==> src/rtl/if_pkg.sv <==
// Shared types and default parameters for the instr_fetch_q fetch stage.
package if_pkg;

  localparam int              DEF_AW       = 8;
  localparam int              DEF_IW       = 32;
  localparam int              DEF_DEPTH    = 4;
  localparam logic [DEF_AW-1:0] DEF_RESET_PC = '0;

  // Layout of one prefetch slot at the default widths.
  typedef struct packed {
    logic [DEF_IW-1:0] instr;
    logic [DEF_AW-1:0] pc;
  } if_entry_t;

  // Width of an occupancy counter that must reach `depth` inclusive.
  function automatic int count_width(input int depth);
    return $clog2(depth + 1);
  endfunction

endpackage

==> src/rtl/if_fifo.sv <==
// Synchronous prefetch FIFO with flush; flush and reset outrank push.
module if_fifo
  import if_pkg::*;
#(
  parameter int  DEPTH   = DEF_DEPTH,
  parameter type entry_t = if_entry_t,
  localparam int CW      = count_width(DEPTH)
) (
  input  logic          clk1,
  input  logic          rst,
  input  logic          flush,
  input  logic          push,
  input  entry_t        push_data,
  input  logic          pop,
  output logic [CW-1:0] count,
  output entry_t        head
);

  localparam int PW = $clog2(DEPTH);

  entry_t        mem [DEPTH];
  logic [PW-1:0] wr_ptr;
  logic [PW-1:0] rd_ptr;
  logic          do_push;
  logic          do_pop;

  assign do_pop  = pop && (count != '0);
  assign do_push = push && (do_pop || (count != CW'(DEPTH)));

  // NOTE: sequential state uses non-blocking assignments so every register
  // samples its inputs from before the edge, independent of statement order.
  always_ff @(posedge clk1) begin
    if (rst || flush) begin
      wr_ptr <= '0;
      rd_ptr <= '0;
      count  <= '0;
    end else begin
      if (do_push) wr_ptr <= wr_ptr + 1'b1;
      if (do_pop)  rd_ptr <= rd_ptr + 1'b1;
      case ({do_push, do_pop})
        2'b10:   count <= count + 1'b1;
        2'b01:   count <= count - 1'b1;
        default: count <= count;
      endcase
    end
  end

  // NOTE: the storage array is deliberately not reset; count gates every read,
  // so stale slots are never observed and the array maps onto plain RAM/regs.
  always_ff @(posedge clk1) begin
    if (do_push) mem[wr_ptr] <= push_data;
  end

  assign head = mem[rd_ptr];

endmodule

==> src/rtl/instr_fetch_q.sv <==
// Decoupled instruction-fetch stage: PC, 1-cycle imem requests, prefetch FIFO.
// Optional: define IF_STALL_CNT_EN to add the 16-bit saturating stall_cnt output.
module instr_fetch_q
  import if_pkg::*;
#(
  parameter int            AW       = DEF_AW,
  parameter int            IW       = DEF_IW,
  parameter int            DEPTH    = DEF_DEPTH,
  parameter logic [AW-1:0] RESET_PC = AW'(DEF_RESET_PC),
  parameter int            PC_STEP  = 1
) (
  input  logic          clk1,
  input  logic          rst,
  input  logic          redirect,
  input  logic [AW-1:0] redirect_pc,
  output logic          imem_req,
  output logic [AW-1:0] imem_addr,
  input  logic [IW-1:0] imem_rdata,
  output logic          out_valid,
  input  logic          out_ready,
  output logic [IW-1:0] out_instr,
  output logic [AW-1:0] out_pc,
  output logic [AW-1:0] out_npc
`ifdef IF_STALL_CNT_EN
  ,
  output logic [15:0]   stall_cnt
`endif
);

  typedef struct packed {
    logic [IW-1:0] instr;
    logic [AW-1:0] pc;
  } entry_t;

  localparam int            CW   = count_width(DEPTH);
  localparam logic [AW-1:0] STEP = AW'(PC_STEP);

  logic [AW-1:0] fetch_pc;
  logic [AW-1:0] req_pc;
  logic          rsp_pending;
  logic [CW-1:0] count;
  entry_t        push_data;
  entry_t        head;
  logic          pop;

  // Counting in-flight responses as occupied keeps the FIFO from ever
  // overflowing, at the cost of one idle slot when decode pops same-cycle.
  assign imem_req  = !rst && !redirect &&
                     ((int'(count) + int'(rsp_pending)) < DEPTH);
  assign imem_addr = fetch_pc;

  always_ff @(posedge clk1) begin
    if (rst) begin
      fetch_pc    <= RESET_PC;
      rsp_pending <= 1'b0;
    end else if (redirect) begin
      fetch_pc    <= redirect_pc;
      rsp_pending <= 1'b0;
    end else begin
      rsp_pending <= imem_req;
      if (imem_req) fetch_pc <= fetch_pc + STEP;
    end
  end

  // PC of the request whose data returns next cycle.
  always_ff @(posedge clk1) begin
    if (imem_req) req_pc <= fetch_pc;
  end

  assign push_data.instr = imem_rdata;
  assign push_data.pc    = req_pc;
  assign pop             = out_valid && out_ready;

  if_fifo #(
    .DEPTH   (DEPTH),
    .entry_t (entry_t)
  ) u_fifo (
    .clk1      (clk1),
    .rst       (rst),
    .flush     (redirect),
    .push      (rsp_pending && !redirect),
    .push_data (push_data),
    .pop       (pop),
    .count     (count),
    .head      (head)
  );

  assign out_valid = (count != '0);
  assign out_instr = head.instr;
  assign out_pc    = head.pc;
  assign out_npc   = head.pc + STEP;

`ifdef IF_STALL_CNT_EN
  // Back-pressure cycles; survives redirects, saturates instead of wrapping.
  always_ff @(posedge clk1) begin
    if (rst) begin
      stall_cnt <= '0;
    end else if (out_valid && !out_ready && (stall_cnt != 16'hFFFF)) begin
      stall_cnt <= stall_cnt + 16'd1;
    end
  end
`endif

endmodule
==> config.mk <==
export PLATFORM = asap7
export DESIGN_NAME = instr_fetch_q
export DESIGN_NICKNAME = d
export VERILOG_FILES = /design/src/rtl/if_pkg.sv /design/src/rtl/if_fifo.sv /design/src/rtl/instr_fetch_q.sv
export SDC_FILE = /design/constraint.sdc
export NUM_CORES = 1
export LEC_CHECK = 0
export BUFFER_PORTS_ARGS = -buffer_cell BUFx2_ASAP7_75t_R
export CORE_ASPECT_RATIO = 0.9
export CORE_MARGIN = 1
export CORE_UTILIZATION = 40
export CORNER = BC
export CTS_BUF_LIST = BUFx8_ASAP7_75t_R
export DETAILED_ROUTE_END_ITERATION = 8
export PLACE_DENSITY = 0.68
export SYNTH_ARGS = -nofsm -noshare
export SYNTH_HDL_FRONTEND = slang
export SYNTH_HIERARCHICAL = 1
export SYNTH_MINIMUM_KEEP_SIZE = 0
export SYNTH_SLANG_ARGS = --single-unit
==> constraint.sdc <==
# times in ps, capacitances in fF
create_clock -name clk1 -period 546 [get_ports clk1]
set_input_delay 109.2 -clock clk1 [delete_from_list [all_inputs] [get_ports clk1]]
set_output_delay 109.2 -clock clk1 [all_outputs]
set_load 3 [all_outputs]
* After elaboration in Yosys (flattened, before gate mapping)
Memories as Yosys holds them, arrays and structs flattened. A register that Yosys moved wholly into a read port is not among the register bits.
Index checks and enable logic that the tools add are counted.
** Cells by class
- $lt $le $gt $ge :: 1
- Add/subtract/negate cells :: 7
- Equal/unequal tests :: 3
- Reduce and logical (&&, ||, !) cells :: 14
- Multiplexer cells :: 7
** Operators by type and width (count)
- 8-bit by 1-bit adder with 8-bit output, second input constant :: 2
- 8-bit two-way mux :: 2
- 1-bit logical AND :: 6
- 3-bit case mux with 2 select lines :: 1
- 2-bit by 1-bit adder with 2-bit output, second input constant :: 2
- 3-bit by 1-bit adder with 4-bit output :: 1
- 4-bit by 3-bit less-than comparator with 1-bit output, second input constant :: 1
- 2-bit two-way mux :: 2
- 2-bit nonzero test :: 2
- 3-bit by 1-bit adder with 3-bit output, second input constant :: 1
- 3-bit != test, second input constant :: 1
- 3-bit nonzero test :: 1
- 3-bit by 1-bit subtractor with 3-bit output, second input constant :: 1
- 2-bit by 1-bit == test with 1-bit output, second input constant :: 1
- 2-bit == test, second input constant :: 1
- 1-bit logical NOT :: 2
- 1-bit logical OR :: 2
- 1-bit two-way mux :: 2
- 2-bit OR reduction :: 1
** Storage, ports and cells
- Register bits after elaboration :: 24
- Output and inout port bits :: 58
- Logic and storage cells :: 39
- Input port bits :: 44
- Memories :: 1
- RAM bits :: 160
** Memory list
- u_fifo.mem :: depth 4, bits a word 40, read ports 1, clocked after memory_dff 1, write ports 1, RTL line if_fifo.sv:21 : entry_t mem [DEPTH];

* Depth between registers and ports, before layout
Gate-level depths: netlist of the first run.
- Word-level depth :: 7
- Depth in mapped cells :: 9
- Depth with buffers taken out :: 7

* Cells and area by module
Netlist of the first run, hierarchy kept.
** By module, submodules not included
- if_fifo :: cells an instance 999, area each 120.431 um2, sequential area each 49.280 um2, instances 1
- instr_fetch_q :: cells an instance 128, area each 16.009 um2, sequential area each 4.957 um2, instances 1

* Worst setup path after synthesis of the first run
Ideal clock, no wire load.
- Path kind :: flip-flop to output port
- Start :: register (tool-made name)
- End :: output out_npc[7]
- Arrival time :: 249.0 ps
- Stages on the path, launching flop included :: 10
- Data required time :: 436.8 ps
- Path buffers :: 3
- Slack :: 187.8 ps
- Cell sequence :: DFFHQNx1 BUFx2 BUFx2 BUFx2 OA211x2 AO21x1 AND3x1 AND3x1 AND3x1 XOR2x2
** RTL lines
- end: declaration :: RTL line instr_fetch_q.sv:23 : output logic [AW-1:0] out_npc

==> key figures, run 1 <==
Yosys
  – Avg Cell Area, Syn: 0.121 sq um
  – Proportion of synthesized flip-flops having asynchronous set or reset: 0%
  – Net count after synthesis: 1171
  – Synthesized instance count: 1127
  – Library cell with the highest instance count after synthesis: INVx1
  – Number of synthesized register bits: 186
  – Largest cells by area after synthesis: DFFHQNx1, AND4x1, AO21x1
  – Post-synthesis cell area: 136 sq um
  – Ranking of synthesized cells by instance count: INVx1, DFFHQNx1, AO21x1
  – Cell taking the most area after synthesis: DFFHQNx1
  – Count of cell types in the netlist: 36
  – Area fraction of the dominant cell type after synthesis: 39.8%
  – Warning count from the yosys run: 33
  – Top_reg_cell synth: DFFHQNx1
  – Post-synthesis sequential area ratio: 39.8%

Run status
  – Status: finished with violations
  – Failing checks: max-slew violations

Global route
  – Via count of the first global-routing pass: 8472
  – Aggregate global routing overflow: 0
  – All-layer global routing usage: 8.08%
  – Largest net degree at the start of global routing: 170
  – Global-route wire length before repair: 4360 um

Floorplanning
  – Top-level port count: 102
  – Number of placement rows: 64
  – Height of the die: 19.5 um
  – Die Area: 419 sq um
  – Area of the placeable core: 336 sq um
  – Horizontal extent of the die: 21.5 um
  – Initial cell density of the core: 40.6%

Detailed routing
  – Vias per cell: 7.47
  – Wire length per cell: 2.19 um
  – First drt pass iteration count: 4
  – Number of antenna-violating nets in the routed design: 0
  – Iter 0 DRT Violations: 244
  – Vias after detailed routing: 9684
  – DRT Wirelength: 2840 um
  – DRC errors left: 0

Cells and area
  – Number of standard cells in the final layout excluding fillers: 1296
  – Post-layout net count: 1200
  – Area of all placed cells without fillers: 143 sq um
  – Area growth from synthesis to layout: 4.91%
  – Number of antenna cells inserted: 0
  – Fill count: 1698
  – Layout cell share with drive strength beyond 1: 26.8%

CTS
  – Hold-fix buffers at CTS: 0
  – Number of clock sinks: 186
  – Number of gates resized after cts: 0
  – Number of buffers created by CTS: 17
  – H-tree depth: 4
  – CTS tree: done
  – Max clock buf depth: 2
  – Post-CTS repair timing setup buffer count: 0
  – CTS clock-pin slew for the worst setup and hold paths: 15 ps
  – Clock latency on the worst-skew pair: 49 ps
  – Clock root buffer master: BUFx8

Pwr
  – Leakage component of the power: 89.4 nW
  – Power share of the sequential group: 50.2%
  – PwrDens: 8220 nW/um^2
  – Total internal power: 0.000857 W
  – Switching component of the power: 0.000319 W
  – Sum of internal, switching and leakage power: 0.00118 W
  – Max rail drop VDD: 2.31 mV
  – Logic pwr share: 18.6%
  – Clock power share: 31.2%
  – Switching Share: 27.1%

Setup path
  – Critical path arrival: 323 ps
  – Worst Setup Start Kind: flip-flop
  – Type of the setup path with the least slack: flip-flop to output pin
  – Cell Chain, Critical Path: BUFx3 -> OA211x2 -> AO21x1 -> BUFx2
  – CP max stage cell: DFFHQNx3
  – Top fanout value on the critical path: 72
  – Critical path capture point type: output pin
  – Required time at the worst-slack endpoint: 437 ps
  – Longest individual stage delay on the worst path: 88 ps

Timing
  – Worst max-slew margin expressed relative to the limit: -73.1%
  – Share of the clock period used by the worst path: 79.2%
  – Final setup violation count: 0
  – Worst clock skew: 3.73 ps
  – Final-report max-slew violation count: 121
  – Max Fclk: 2310 MHz
  – Total Neg Setup Slack: 0 ps
  – Number of endpoints with negative hold slack in the final report: 0
  – Transition time at the pin with the least slew margin: 554 ps
  – Fin crit period: 432 ps
  – Unrepaired setup endpoints after global routing: false

Place
  – Total cell area at the placement stage: 139 sq um
  – Detailed placement HPWL: 1620 um
  – Placed cell count: 1265
  – Port Buffer Count: 101
  – Final weighted congestion in routability-driven placement: 0.523

Min path
  – Tightest Hold Check Type: flip-flop to flip-flop

Flow run
  – Max-cap viol count: 0
==> cells in the final DEF, fill, tap and decap left out, types with 2 or more instances in the layout <==
| cell | count |
|---|---|
| AND2x2 | 7 |
| AND3x1 | 10 |
| AND4x1 | 162 |
| AND5x1 | 2 |
| AO21x1 | 169 |
| AO21x2 | 81 |
| AO22x1 | 2 |
| AO22x2 | 3 |
| AO31x2 | 2 |
| AO32x1 | 5 |
| BUFx2 | 101 |
| BUFx3 | 10 |
| BUFx8 | 20 |
| DFFHQNx1 | 185 |
| INVx1 | 189 |
| INVx2 | 3 |
| INVx3 | 4 |
| INVx4 | 7 |
| NAND2x1 | 54 |
| NOR2x1 | 51 |
| OA211x2 | 48 |
| OA21x2 | 9 |
| OAI21x1 | 2 |
| OR2x2 | 2 |
| OR3x1 | 14 |
| OR4x1 | 6 |
| XNOR2x2 | 3 |
| XOR2x2 | 5 |
==> per-layer routing <==
metal | vias up | global-route usage (%) | wire length (um)
M1 | 3918 | - | -
M2 | 5146 | 20.5 | 1240
M3 | 553 | 14.3 | 1260
M4 | 67 | 3.01 | 278
M5 | 0 | 1.86 | 64
M6 | 0 | 0 | 0
M7 | - | 0 | 0
==> cells by family (layout without fill, tap and decap cells) <==
family / count (synthesis) / count (layout) / synth area share (%)
and+or+nand+nor: 313 / 313 / 22.1
DFF: 186 / 186 / 39.8
AOI/OAI and AO/OA: 324 / 324 / 23.5
xor gates and xnor gates: 9 / 9 / 1.07
buffers and inverters: 295 / 336 / 13.5
==> flip-flops by register name, summed over array words and instances (netlist names), named ones only <==
signal	flops
req_pc	8
rsp_pending	1
u_fifo/count	3
u_fifo/rd_ptr	2
u_fifo/mem	160
u_fifo/wr_ptr	2
imem_addr	8
==> cell type report <==
type	count	area, sq um	share of cell area, %
clock inverters	11	0.875	0.611
flip-flops and latches	186	54.3	37.9
repair buffers	112	8.38	5.86
clock buffers	20	3.50	2.44
well taps	128	3.73	2.61
inverters	193	8.59	6.00
multi-input cells	646	63.8	44.6
==> through the flow <==
step	hold slack [ps]	util [%]	worst slack, ps
finish	39.7	42.6	114
global route	41.2	42.6	105
CTS	39.4	42.6	116
detailed placement	39.1	41.3	171
global placement	39.0	41.3	173
floorplan	35.2	-	188
==> power groups by stage <==
stage / clock, W / sequential (W) / combinational [W]
after global routing: 0.000384 / 0.000592 / 0.000229
final: 0.000367 / 0.000591 / 0.000219
after global placement: 0 / 0.000608 / 0.000218
after floorplan: 0 / 0.000605 / 0.000167
after detailed placement: 0 / 0.000608 / 0.000218
after CTS: 0.000369 / 0.000591 / 0.000220
==> critical path: cells and delay by family, from the launching register on <==
| family | cells | cell delay [ps] |
|---|---|---|
| flops | 1 | 88 |
| buf+inv | 2 | 80 |
| compound gates | 2 | 69 |
==> final timing paths <==
check / startpoint / to / slack [ps] / depth (start not counted)
setup / recovery: flip-flop / out_instr[14] / 114 / 4
hold / removal: req_pc[0] / req_pc[0] / 40 / 1
setup reg to reg: rsp_pending / u_fifo/mem[2][16] / 176 / 4
hold reg to reg: req_pc[0] / req_pc[0] / 40 / 1
No activity file was read; power rests on OpenSTA's default activity.
==> inputs of run 2 (changes only) <==
==> constraint.sdc (replaced) <==
# times in ps, capacitances in fF
create_clock -name clk1 -period 440 [get_ports clk1]
set_input_delay 88 -clock clk1 [delete_from_list [all_inputs] [get_ports clk1]]
set_output_delay 88 -clock clk1 [all_outputs]
set_load 3 [all_outputs]
==> run 2 against run 1 <==
  * The run now ends clean
  * Global-route usage about the same
  * Highest routed layer unchanged
  * Critical path type unchanged
  * First-iteration DRC count fell by 11%
  * Critical endpoint is now out_npc[7]
  * Register-to-register slack got worse by 61 ps
==> key figures, run 2 (synthesis results as in run 1) <==
Place
  – Total cell area at the placement stage: 139 sq um
  – Placed cell count: 1266
  – Detailed placement HPWL: 1630 um
  – Final weighted congestion in routability-driven placement: 0.520
  – Port Buffer Count: 101
  – Worst setup slack before clock tree synthesis: 90.7 ps

Pwr
  – Total internal power: 0.00106 W
  – Clock power share: 32.4%
  – PwrDens: 10300 nW/um^2
  – Max rail drop VDD: 2.66 mV
  – Switching component of the power: 0.000422 W
  – Switching Share: 28.4%
  – Leakage component of the power: 90.3 nW
  – Power share of the sequential group: 49.4%
  – Logic pwr share: 18.2%

Timing
  – Unrepaired setup endpoints after global routing: false
  – Final-report max-slew violation count: 0
  – Fin crit period: 409 ps
  – Final setup violation count: 0
  – Worst max-slew margin expressed relative to the limit: 13.1%
  – Setup WS post-layout: 30.6 ps
  – Share of the clock period used by the worst path: 93.0%
  – Worst clock skew: 3.55 ps
  – Number of endpoints with negative hold slack in the final report: 0
  – Max Fclk: 2440 MHz
  – Total Neg Setup Slack: 0 ps
  – Transition time at the pin with the least slew margin: 278 ps

CTS
  – Number of gates resized after cts: 0
  – Hold-fix buffers at CTS: 0
  – CTS tree: done
  – Clock latency on the worst-skew pair: 50 ps
  – Number of buffers created by CTS: 17
  – Number of clock sinks: 186
  – Max clock buf depth: 2
  – Post-CTS repair timing setup buffer count: 0
  – H-tree depth: 4
  – CTS clock-pin slew for the worst setup and hold paths: 16 ps
  – Clock root buffer master: BUFx8

Flow run
  – Max-cap viol count: 0

Setup path
  – Top fanout value on the critical path: 33
  – Critical path arrival: 321 ps
  – Required time at the worst-slack endpoint: 352 ps
  – Critical path capture point type: output pin
  – Worst Setup Start Kind: flip-flop
  – Type of the setup path with the least slack: flip-flop to output pin

Cells and area
  – Final design utilization: 43.0%
  – Leading cell type in the layout, fill and taps excluded: INVx1
  – Most frequent cells in the layout: INVx1, DFFHQNx1, AO21x1
  – Largest register by flop count: u_fifo/mem
  – Number of antenna cells inserted: 0
  – Area of all placed cells without fillers: 145 sq um
  – Layout cell share with drive strength beyond 1: 27.0%
  – Largest register FFs: 160
  – Number of standard cells in the final layout excluding fillers: 1298
  – Post-layout net count: 1201
  – Area growth from synthesis to layout: 5.94%

Floorplanning
  – Area of the placeable core: 336 sq um
  – Top-level port count: 102
  – Horizontal extent of the die: 21.5 um
  – Number of placement rows: 64
  – Height of the die: 19.5 um
  – Initial cell density of the core: 40.6%
  – Die Area: 419 sq um

Global route
  – Largest net degree at the start of global routing: 105
  – Aggregate global routing overflow: 0
  – Global-route wire length before repair: 4400 um
  – All-layer global routing usage: 8.10%
  – Via count of the first global-routing pass: 8708

Detailed routing
  – Wire length per cell: 2.17 um
  – Vias per cell: 7.47
  – DRC errors left: 0
  – Vias after detailed routing: 9693
  – DRT Wirelength: 2820 um
  – Number of antenna-violating nets in the routed design: 0
  – Iter 0 DRT Violations: 217
  – First drt pass iteration count: 4

Run status
  – Status: finished, final reports clean

Min path
  – Tightest Hold Check Type: flip-flop to flip-flop
run 2: cell count changes in the layout (fill, tap and decap cells not counted), sizes merged:
cell	change
INV	-2
CKINVDC	+4
run 2: power groups by stage:
stage	sequential [W]	combinational, W	clock, W
2_1_floorplan	0.000751	0.000207	0
4_1_cts	0.000733	0.000272	0.000485
6_report	0.000733	0.000270	0.000481
3_3_place_gp	0.000755	0.000270	0
5_1_grt	0.000735	0.000283	0.000503
3_5_place_dp	0.000755	0.000271	0
run 2: layout make-up:
| class | instances | area [sq um] |
|---|---|---|
| Inverter | 193 | 8.59 |
| Clock buffer | 19 | 3.32 |
| Timing Repair Buffer | 113 | 8.65 |
| Clock inverter | 13 | 2.19 |
| Tap cell | 128 | 3.73 |
| Fill cell | 1686 | 191 |
| Sequential cell | 186 | 54.3 |
| Multi-Input combinational cell | 646 | 63.8 |
run 2: final timing paths:
| check | slack [ps] | cells after the start | to | startpoint |
|---|---|---|---|---|
| setup / recovery | 31 | 8 | out_npc[7] | flip-flop |
| hold / removal | 37 | 1 | req_pc[0] | req_pc[0] |
| setup reg to reg | 115 | 7 | u_fifo/mem[1][23] | u_fifo/count[2] |
| hold reg to reg | 37 | 1 | req_pc[0] | req_pc[0] |
run 2: metal layers:
layer / up-vias / track usage, % / wire length (um)
M1: 3920 / - / -
M2: 5168 / 20.3 / 1210
M3: 524 / 14.6 / 1280
M4: 81 / 2.89 / 264
M5: 0 / 2.04 / 71
M6: 0 / 0 / 0
M7: - / 0 / 0
run 2: worst max-delay path: stages (launching register included):
cell,delay (ps)
DFFHQNx3,81
NAND2x1,17
OA211x2,22
AO21x1,22
AND3x1,29
AND3x1,27
AND3x1,21
XOR2x2,25
BUFx2,16
run 2: through the flow:
step | total power [W] | hold slack (ps)
2_1_floorplan | 0.000958 | 35.2
3_3_place_gp | 0.00102 | 36.5
3_5_place_dp | 0.00103 | 37.0
4_1_cts | 0.00149 | 37.2
5_1_grt | 0.00152 | 38.9
6_report | 0.00148 | 36.8
==> inputs of run 3 (changes only) <==
--- a/config.mk
+++ b/config.mk
@@ -15,6 +15,5 @@
 export PLACE_DENSITY = 0.68
 export SYNTH_ARGS = -nofsm -noshare
 export SYNTH_HDL_FRONTEND = slang
-export SYNTH_HIERARCHICAL = 1
-export SYNTH_MINIMUM_KEEP_SIZE = 0
 export SYNTH_SLANG_ARGS = --single-unit
+export TNS_END_PERCENT = 30
==> run 3 against run 2 <==
  * Utilization increased by 1.2 points
  * Final area is 6.3% lower
  * Setup slack gained 26 ps
  * Clock power is 4.2% lower
==> key figures, run 3 <==
Run status
  – Status: finished, final reports clean

Yosys
  – Avg Cell Area, Syn: 0.124 sq um
  – Post-synthesis sequential area ratio: 43.5%
  – Area fraction of the dominant cell type after synthesis: 43.5%
  – Warning count from the yosys run: 1
  – Count of cell types in the netlist: 31
  – Top_reg_cell synth: DFFHQNx1
  – Proportion of synthesized flip-flops having asynchronous set or reset: 0%
  – Largest cells by area after synthesis: DFFHQNx1, AO21x1, NOR2x1
  – Cell taking the most area after synthesis: DFFHQNx1
  – Number of synthesized register bits: 186
  – Net count after synthesis: 1051
  – Post-synthesis cell area: 125 sq um
  – Ranking of synthesized cells by instance count: AO21x1, DFFHQNx1, INVx1
  – Synthesized instance count: 1007
  – Library cell with the highest instance count after synthesis: AO21x1

Floorplanning
  – Die Area: 387 sq um
  – Horizontal extent of the die: 20.6 um
  – Height of the die: 18.8 um
  – Initial cell density of the core: 40.8%
  – Top-level port count: 102
  – Number of placement rows: 61
  – Area of the placeable core: 306 sq um

Cells and area
  – Sequential cell area: 54.3 sq um
  – Leading cell type in the layout, fill and taps excluded: AO21x1
  – Fill count: 1546
  – Number of antenna cells inserted: 0
  – Most frequent cells in the layout: AO21x1, DFFHQNx1, INVx1
  – Area growth from synthesis to layout: 8.47%
  – Post-layout net count: 1105
  – Final design utilization: 44.2%
  – Multi-input combinational cell area: 58.9 sq um
  – Layout cell share with drive strength beyond 1: 29.1%
  – Largest register FFs: 160
  – Largest register by flop count: u_fifo.mem

Timing
  – Share of the clock period used by the worst path: 87.2%
  – Final-report max-slew violation count: 0
  – Unrepaired setup endpoints after global routing: false
  – Number of endpoints with negative hold slack in the final report: 0
  – Worst max-slew margin expressed relative to the limit: 56.7%
  – Max Fclk: 2610 MHz
  – Worst clock skew: 3.71 ps
  – Transition time at the pin with the least slew margin: 139 ps
  – Final setup violation count: 0
  – Fin crit period: 384 ps
  – Total Neg Setup Slack: 0 ps

Min path
  – Source of the worst hold timing path: u_fifo.mem[0][15]
  – Tightest Hold Check Type: flip-flop to flip-flop

Detailed routing
  – DRC errors left: 0
  – Vias per cell: 6.74
  – DRT Wirelength: 2280 um
  – Iter 0 DRT Violations: 166
  – Vias after detailed routing: 8064
  – First drt pass iteration count: 4
  – Number of antenna-violating nets in the routed design: 0
  – Wire length per cell: 1.91 um

Pwr
  – Leakage component of the power: 86.5 nW
  – Switching component of the power: 0.000446 W
  – PwrDens: 11300 nW/um^2
  – Power share of the sequential group: 50.0%
  – Logic pwr share: 19.9%
  – Max rail drop VDD: 3.99 mV
  – Clock power share: 30.1%
  – Total internal power: 0.00109 W
  – Switching Share: 29.1%

Global route
  – Aggregate global routing overflow: 0
  – All-layer global routing usage: 7.27%
  – Via count of the first global-routing pass: 7487
  – Global-route wire length before repair: 3630 um
  – Largest net degree at the start of global routing: 81

Place
  – Detailed placement HPWL: 1470 um
  – Port Buffer Count: 101
  – Final weighted congestion in routability-driven placement: 0.523

Setup path
  – Cell Chain, Critical Path: BUFx3 -> OA211x2 -> AO21x1 -> BUFx2
  – FF-to-FF Start: u_fifo.count[0]
  – Longest individual stage delay on the worst path: 83 ps
  – Bufs and invs on worst path: 2
  – Kind of cell adding the most delay to the critical path: flip-flops
  – Worst Setup Start Kind: flip-flop
  – Required time at the worst-slack endpoint: 352 ps
  – Top fanout value on the critical path: 48
  – Critical path capture point type: output pin
  – CP max stage cell: DFFHQNx3
  – Type of the setup path with the least slack: flip-flop to output pin
  – Critical path arrival: 296 ps

CTS
  – Number of clock sinks: 186
  – CTS clock-pin slew for the worst setup and hold paths: 15 ps
  – Hold-fix buffers at CTS: 0
  – Post-CTS repair timing setup buffer count: 0
  – Number of gates resized after cts: 0
  – Max clock buf depth: 2
  – Number of buffers created by CTS: 17
  – Clock root buffer master: BUFx8
  – H-tree depth: 4
  – Clock latency on the worst-skew pair: 50 ps
  – CTS tree: done

Flow run
  – Max-cap viol count: 0
==> run 3: cell count changes after synthesis, moves of 10 or more <==
| cell | delta |
|---|---|
| AND2x2 | +60 |
| AND4x1 | -158 |
| NAND2x1 | +35 |
| BUFx12f | -10 |
| AOI21x1 | +11 |
| AO21x1 | +42 |
| OA21x2 | +33 |
| INVx1 | -75 |
| BUFx2 | -35 |
| AO21x2 | -81 |
| NOR2x1 | +55 |
| BUFx3 | +15 |
==> run 3: worst min-delay path: stages, from the launching register on <==
cell,delay [ps]
DFFHQNx1,35
INVx1,7
AO21x1,15
==> run 3: logic make-up after synthesis <==
| kind of cell | synth area share [%] |
|---|---|
| AOI/OAI and AO/OA | 24.5 |
| and+or+nand+nor | 21.6 |
| buffers and inverters | 9.37 |
| DFF | 43.5 |
| xor gates and xnor gates | 1.06 |
==> run 3: path summary, 6_finish.rpt <==
| check | endpoint | slack [ps] | cells after the start |
|---|---|---|---|
| setup / recovery | out_instr[21] | 56 | 4 |
| hold / removal | u_fifo.mem[0][15] | 45 | 2 |
| setup reg to reg | u_fifo.mem[0][14] | 187 | 6 |
| hold reg to reg | u_fifo.mem[0][15] | 45 | 2 |
==> run 3: metrics by stage <==
stage | total power (W) | hold slack, ps | cell area, sq um | setup WS [ps] | cells
6_report | 0.00153 | 45.0 | 135 | 56.4 | 1196
5_1_grt | 0.00158 | 46.0 | 135 | 51.9 | 1196
4_1_cts | 0.00154 | 45.2 | 135 | 60.3 | 1196
3_5_place_dp | 0.00110 | 44.6 | 130 | 118 | 1164
3_3_place_gp | 0.00109 | 44.5 | 130 | 120 | 1164
2_1_floorplan | 0.00103 | 43.6 | 125 | 147 | 1007
==> run 3: area by class of cell <==
type	instances	share of cell area, %
clock buffer	17	2.20
clock inverter	15	1.54
inverter	113	3.65
multi-input combinational	630	43.5
sequential	186	40.1
tap	122	2.63
timing repair buffer	113	6.39
==> run 3: routing by layer <==
layer / GRT usage, % / routed length (um)
M7: 0 / 0
M6: 0 / 0
M5: 2.35 / 79
M4: 2.29 / 153
M3: 13.1 / 993
M2: 18.0 / 1060
==> run 3: power groups by stage <==
stage,clock [W],sequential [W],combinational (W)
after floorplan,0,0.000783,0.000244
after CTS,0.000468,0.000768,0.000307
after global placement,0,0.000789,0.000305
after detailed placement,0,0.000789,0.000306
after global routing,0.000488,0.000770,0.000320
final,0.000461,0.000768,0.000305
